--- config.mk ---
export PLATFORM = asap7
export DESIGN_NAME = cw305_pmul_seq
export DESIGN_NICKNAME = d
export VERILOG_FILES = /design/src/rtl/cw305_pmul_seq.sv
export SDC_FILE = /design/constraint.sdc
export NUM_CORES = 2
export LEC_CHECK = 0
export BUFFER_PORTS_ARGS = -buffer_cell BUFx4_ASAP7_75t_R
export CAP_MARGIN = 15
export CORE_ASPECT_RATIO = 0.9
export CORE_MARGIN = 2
export CORE_UTILIZATION = 29
export CORNER = BC
export DETAILED_ROUTE_END_ITERATION = 10
export SYNTH_ARGS = -nofsm -noshare
export SYNTH_HDL_FRONTEND = slang
export SYNTH_SLANG_ARGS = --single-unit
--- constraint.sdc ---
# times in ps, capacitances in fF
create_clock -name crypto_clk -period 3710 [get_ports crypto_clk]
set_input_delay 742 -clock crypto_clk [delete_from_list [all_inputs] [get_ports crypto_clk]]
set_output_delay 742 -clock crypto_clk [all_outputs]
set_load 5 [all_outputs]
--- src/rtl/cw305_pmul_seq.sv ---
// Pointwise modular multiply sequencer: walks pWORDS key/operand words and
// writes back k*gx mod Q and k*gy mod Q per 16-bit lane.
module cw305_pmul_seq #(
    parameter int unsigned pQ      = 3329,
    parameter int unsigned pWORDS  = 8,
    parameter int unsigned pCOEF_W = 16
) (
    input  logic        crypto_clk,
    input  logic        reset_n_i,
    input  logic        I_start,
    output logic        O_ready,
    output logic        O_busy,
    output logic        O_done,
    output logic [7:0]  O_k_addr,
    input  logic [31:0] I_k_word,
    output logic [2:0]  O_gx_addr,
    output logic [2:0]  O_gy_addr,
    input  logic [31:0] I_gx_word,
    input  logic [31:0] I_gy_word,
    output logic [2:0]  O_rx_addr,
    output logic [2:0]  O_ry_addr,
    output logic        O_rx_wren,
    output logic        O_ry_wren,
    output logic [31:0] O_rx_word,
    output logic [31:0] O_ry_word
);

    typedef enum logic [2:0] {
        S_IDLE = 3'd0,
        S_LOAD = 3'd1,
        S_CAPT = 3'd2,
        S_MUL  = 3'd3,
        S_RED  = 3'd4,
        S_WR   = 3'd5,
        S_DONE = 3'd6
    } state_e;

    localparam logic [2:0]  IDX_LAST = 3'(pWORDS - 1);
    localparam logic [31:0] MOD_Q    = 32'(pQ);

    state_e state_q, state_d;
    logic [2:0]       idx_q, idx_d;
    logic [31:0]      k_q, k_d, gx_q, gx_d, gy_q, gy_d;
    logic [1:0][31:0] px_q, px_d, py_q, py_d;
    logic [31:0]      rx_word_q, rx_word_d, ry_word_q, ry_word_d;
    logic             ready_q, ready_d, busy_q, busy_d, done_q, done_d, wren_q, wren_d;

    // Full-width remainder keeps the result exact even for lane operands >= pQ.
    function automatic logic [pCOEF_W-1:0] mod_q(input logic [31:0] p);
        logic [31:0] r;
        r = p % MOD_Q;
        return r[pCOEF_W-1:0];
    endfunction

    // State, index and registered status outputs.
    always_ff @(posedge crypto_clk or negedge reset_n_i) begin
        if (!reset_n_i) begin
            state_q <= S_IDLE;
            idx_q   <= 3'd0;
            ready_q <= 1'b1;
            busy_q  <= 1'b0;
            done_q  <= 1'b0;
            wren_q  <= 1'b0;
        end else begin
            state_q <= state_d;
            idx_q   <= idx_d;
            ready_q <= ready_d;
            busy_q  <= busy_d;
            done_q  <= done_d;
            wren_q  <= wren_d;
        end
    end

    // Next-state and word index sequencing.
    always_comb begin
        state_d = state_q;
        idx_d   = idx_q;
        case (state_q)
            S_IDLE: begin
                if (I_start) begin
                    state_d = S_LOAD;
                end else begin
                    state_d = S_IDLE;
                end
            end
            S_LOAD: state_d = S_CAPT;
            S_CAPT: state_d = S_MUL;
            S_MUL:  state_d = S_RED;
            S_RED:  state_d = S_WR;
            S_WR: begin
                if (idx_q == IDX_LAST) begin
                    state_d = S_DONE;
                end else begin
                    state_d = S_LOAD;
                    idx_d   = idx_q + 3'd1;
                end
            end
            S_DONE: begin
                state_d = S_IDLE;
                idx_d   = 3'd0;
            end
            default: begin
                state_d = S_IDLE;
                idx_d   = 3'd0;
            end
        endcase
    end

    // Status decodes from the next state so the flops line up with the state.
    always_comb begin
        ready_d = (state_d == S_IDLE);
        busy_d  = (state_d != S_IDLE);
        done_d  = (state_d == S_DONE);
        wren_d  = (state_d == S_WR);
    end

    // Datapath register updates for capture, multiply and reduce.
    always_comb begin
        k_d       = k_q;
        gx_d      = gx_q;
        gy_d      = gy_q;
        px_d      = px_q;
        py_d      = py_q;
        rx_word_d = rx_word_q;
        ry_word_d = ry_word_q;
        case (state_q)
            S_CAPT: begin
                k_d  = I_k_word;
                gx_d = I_gx_word;
                gy_d = I_gy_word;
            end
            S_MUL: begin
                for (int j = 0; j < 2; j++) begin
                    px_d[j] = {16'd0, k_q[pCOEF_W*j +: pCOEF_W]} * {16'd0, gx_q[pCOEF_W*j +: pCOEF_W]};
                    py_d[j] = {16'd0, k_q[pCOEF_W*j +: pCOEF_W]} * {16'd0, gy_q[pCOEF_W*j +: pCOEF_W]};
                end
            end
            S_RED: begin
                rx_word_d = {mod_q(px_q[1]), mod_q(px_q[0])};
                ry_word_d = {mod_q(py_q[1]), mod_q(py_q[0])};
            end
            default: begin
                rx_word_d = rx_word_q;
            end
        endcase
    end

    // Datapath flops; the result words hold between writes.
    always_ff @(posedge crypto_clk or negedge reset_n_i) begin
        if (!reset_n_i) begin
            k_q       <= 32'd0;
            gx_q      <= 32'd0;
            gy_q      <= 32'd0;
            px_q      <= '0;
            py_q      <= '0;
            rx_word_q <= 32'd0;
            ry_word_q <= 32'd0;
        end else begin
            k_q       <= k_d;
            gx_q      <= gx_d;
            gy_q      <= gy_d;
            px_q      <= px_d;
            py_q      <= py_d;
            rx_word_q <= rx_word_d;
            ry_word_q <= ry_word_d;
        end
    end

    assign O_ready   = ready_q;
    assign O_busy    = busy_q;
    assign O_done    = done_q;
    assign O_rx_wren = wren_q;
    assign O_ry_wren = wren_q;
    assign O_rx_word = rx_word_q;
    assign O_ry_word = ry_word_q;
    assign O_k_addr  = {5'd0, idx_q};
    assign O_gx_addr = idx_q;
    assign O_gy_addr = idx_q;
    assign O_rx_addr = idx_q;
    assign O_ry_addr = idx_q;

endmodule

==> results_tabular.tex <==
\begin{tabular}{lr}
\hline
Metric & Value \\
\hline
\multicolumn{2}{l}{\textbf{Worst setup path}} \\
Critical Path End & O\_rx\_word[2] \\
Element type at the critical path end & register \\
Reg2Reg Capture Point & O\_rx\_word[2] \\
Data required time of the critical path & around 3800 ps \\
Critical-path cell with the highest stage delay & DFFASRHQNx1\_ASAP7\_75t\_R \\
Startpoint type of the worst setup path & register \\
Critical Setup Path Class & reg -> reg \\
CP arrival & 2598 ps \\
CP most frequent cell & XNOR2x2\_ASAP7\_75t\_R \\
Launch point of the critical path & px\_q[23] \\
Depth of the most critical reg-to-reg path & 79 \\
Maximum single-stage delay on the critical path & 66 ps \\
Largest fanout on the critical path & 12 \\
Setup slack, reg-to-reg & between 1000 and 1500 ps \\
Origin of the critical flop-to-flop path & px\_q[23] \\
\multicolumn{2}{l}{\textbf{Final layout}} \\
Fraction of final layout cells with drive strength greater than 1 & 0.311 \\
Area grow syn2layout & 1.68\% \\
Net count, final & 11635 \\
ANT cells & 0 \\
\multicolumn{2}{l}{\textbf{Floorplanning}} \\
Die boundary height & 65.8 µm \\
Horizontal die dimension & 72.7 µm \\
Area of the core region & 0.00422 mm² \\
Count of pins on the block boundary & 188 \\
Starting utilization of the core area & 0.292 \\
Std cell rows & about 230 \\
Die area & 0.00478 mm² \\
\multicolumn{2}{l}{\textbf{Logic synthesis}} \\
Number of register bits inferred by synthesis & between 200 and 300 \\
Primary flip-flop cell chosen by synthesis mapping & DFFASRHQNx1\_ASAP7\_75t\_R \\
Largest family of logic cells by synthesized area & simple AND/OR/NAND/NOR gates \\
Most frequent cell after synthesis & INVx1\_ASAP7\_75t\_R \\
Leading area contributor after synthesis & FAx1\_ASAP7\_75t\_R \\
Yosys synthesis warning count & 1 \\
Post-synth cell types & 66 \\
Area share of the leading cell type in the synthesized netlist & 0.126 \\
Area share of and/or/nand/nor cells after synthesis & 0.304 \\
Largest cells by area after synthesis & FAx1\_ASAP7\_75t\_R 13\%, XNOR2x2\_ASAP7\_75t\_R 10\%, NOR2x1\_ASAP7\_75t\_R 9.4\% \\
Share of synthesized area occupied by flip-flops and latches & 0.0868 \\
Synthesized instance count & 10782 \\
Synthesized area divided by synthesized cell count & 0.114 µm² \\
Commonest cells in the synthesized netlist & 1630 x INVx1\_ASAP7\_75t\_R, 1328 x NOR2x1\_ASAP7\_75t\_R, 784 x XNOR2x2\_ASAP7\_75t\_R \\
Adder-Cell Fraction of Synth Area & 0.146 \\
FFs w/ async S/R, synth & 1.00 \\
Cell area after synthesis & 0.00123 mm² \\
Xor/xnor share of the synthesized area & 0.147 \\
Compound-gate portion of the synthesized area & 0.219 \\
\multicolumn{2}{l}{\textbf{CTS}} \\
\# hold bufs at CTS & 0 \\
Cell at the root of the clock tree & BUFx16f\_ASAP7\_75t\_R \\
Maximum clock path buffer count & 3 \\
H-Tree Depth & 1 \\
\# clock sinks & 282 \\
\# resized after CTS & 0 \\
Latest clock arrival within the worst-skew pair & roughly 84 ps \\
Clock slew at the register clock pins of the worst setup and hold paths & 19 ps \\
Post-CTS setup buffers & 0 \\
TritonCTS clock tree & done \\
TritonCTS buffer count & 20 \\
\multicolumn{2}{l}{\textbf{Drt}} \\
Uppermost layer routed & M6 \\
Number of remaining DRC errors & 0 \\
M4 WL post-DR & 2350 µm \\
Drt first-iter violations & around 2100 \\
M2 wire length & 11500 µm \\
Router iterations before antenna repair & 6 \\
Detailed-route vias per instance & a little under 8 \\
Number of vias after detailed routing & 89618 \\
Routed wire length per instance & 2.34 µm \\
M3 wire length & between 10000 and 15000 µm \\
Remaining antenna violation count & 0 \\
Wirelength, routed & 26800 µm \\
\multicolumn{2}{l}{\textbf{Timing}} \\
Setup\_tns & 0 ps \\
Setup clock skew after layout & 20.9 ps \\
Maximum operating frequency & 395 MHz \\
Setup repair after global routing missed its margin & false \\
Hold violation total from the final report & 0 \\
Number of setup violations in the final report & 0 \\
Worst-case headroom to the max-slew limit & 0.265 \\
Post-route fraction of the period consumed by the critical path & 0.683 \\
Shortest clock period the worst path allows after layout & 2532 ps \\
Fin. max-slew vios & 0 \\
Transition time at the pin with the least slew margin & 235 ps \\
\multicolumn{2}{l}{\textbf{GRT}} \\
Vias in the first global route & 81255 \\
First-pass GRT wire length & 42500 µm \\
Total track usage & 0.0655 \\
Largest net degree at the start of global routing & 99 \\
GR Overflow Total & 0 \\
\multicolumn{2}{l}{\textbf{Hold path}} \\
Start point of the worst min-delay path & O\_rx\_word[10] \\
Class of the most critical hold timing path & reg -> reg \\
\multicolumn{2}{l}{\textbf{Placement}} \\
Number of buffers added on ports & 166 \\
Weighted congestion at the end of routability-driven global placement & 0.579 \\
Half-perimeter wire length after detailed placement & 21300 µm \\
\multicolumn{2}{l}{\textbf{Status}} \\
Outcome & complete, no violations \\
\multicolumn{2}{l}{\textbf{Job}} \\
Max-capacitance violation count & 0 \\
\hline
\end{tabular}
-- cell type report --
| type | count | area (µm²) |
|---|---|---|
| Fill cell | 19671 | 2970 |
| Multi-Input combinational cell | 8313 | 1010 |
| Sequential cell | 282 | 107 |
| Inverter | 1632 | 71.4 |
| Timing Repair Buffer | 223 | 22.4 |
| Tap cell | 686 | 20.0 |
| Tie cell | 303 | 13.3 |
| Clock buffer | 23 | 8.88 |
| Clock inverter | 12 | 2.87 |
-- cells in the final DEF (no fill, tap or decap), types with 223 or more instances in the layout --
cell,instances
AND2x2_ASAP7_75t_R,520
AND3x1_ASAP7_75t_R,385
AO21x1_ASAP7_75t_R,644
DFFASRHQNx1_ASAP7_75t_R,282
FAx1_ASAP7_75t_R,761
INVx1_ASAP7_75t_R,1630
NAND2x1_ASAP7_75t_R,545
NOR2x1_ASAP7_75t_R,1328
OA21x2_ASAP7_75t_R,450
OR2x2_ASAP7_75t_R,223
OR3x1_ASAP7_75t_R,288
TIEHIx1_ASAP7_75t_R,282
XNOR2x2_ASAP7_75t_R,784
XOR2x2_ASAP7_75t_R,330
-- state kept, by name, indices dropped and copies added, names as in the netlist, 3 cells and up --
| signal | flops |
|---|---|
| py_q | 64 |
| O_gx_addr | 3 |
| gx_q | 32 |
| state_q | 3 |
| O_rx_word | 24 |
| O_ry_word | 24 |
| px_q | 64 |
| gy_q | 32 |
| k_q | 32 |
-- how the worst min path moves through the flow --
stage,slack [ps],depth (start not counted),end
after floorplan,37,1,O_ry_word[3]
after global placement,39,1,O_rx_word[10]
after detailed placement,40,1,O_rx_word[10]
after CTS,40,1,O_rx_word[10]
after global routing,41,1,O_rx_word[10]
final,40,1,O_rx_word[10]
-- kinds of logic (layout without fill, tap and decap cells) --
| family | after synthesis | in the layout |
|---|---|---|
| AO/OA/AOI/OAI | 2232 | 2232 |
| XOR/XNOR | 1130 | 1130 |
| adder cells (fa/ha/maj) | 951 | 951 |
| buffers and inverters | 2185 | 1890 |
| flip-flops | 282 | 282 |
| other | 2 | 303 |
| AND/OR/NAND/NOR | 4000 | 4000 |
-- routing by layer --
| layer | up-vias | global-route usage |
|---|---|---|
| M4 | 199 | 0.0125 |
| M1 | 33643 | - |
| M6 | 0 | 0.0000768 |
| M2 | 51588 | 0.172 |
| M3 | 4184 | 0.128 |
| M5 | 4 | 0.00419 |
| M7 | - | 0 |
-- worst max-delay path, delay by kind of cell (launching register included) --
family	cells	cell delay, ps
compound gates	31	963
xor+xnor	11	341
flops	1	66
simple gates	37	1104
-- stage by stage --
| stage | setup WS [ps] | hold WS [ps] | std cells | instance area (µm²) | util |
|---|---|---|---|---|---|
| 2_1_floorplan | 1434 | 37.2 | 11083 | 1240 | - |
| 3_3_place_gp | 1194 | 39.5 | 11438 | 1240 | 0.294 |
| 3_5_place_dp | 1197 | 40.0 | 11438 | 1240 | 0.294 |
| 4_1_cts | 1194 | 40.2 | 11473 | 1250 | 0.296 |
| 5_1_grt | 1091 | 41.0 | 11474 | 1250 | 0.296 |
| 6_report | 1178 | 39.7 | 11474 | 1250 | 0.296 |
Power is not shown: default switching activity piles up to over one toggle a cycle in this logic, so the estimate is an artifact.
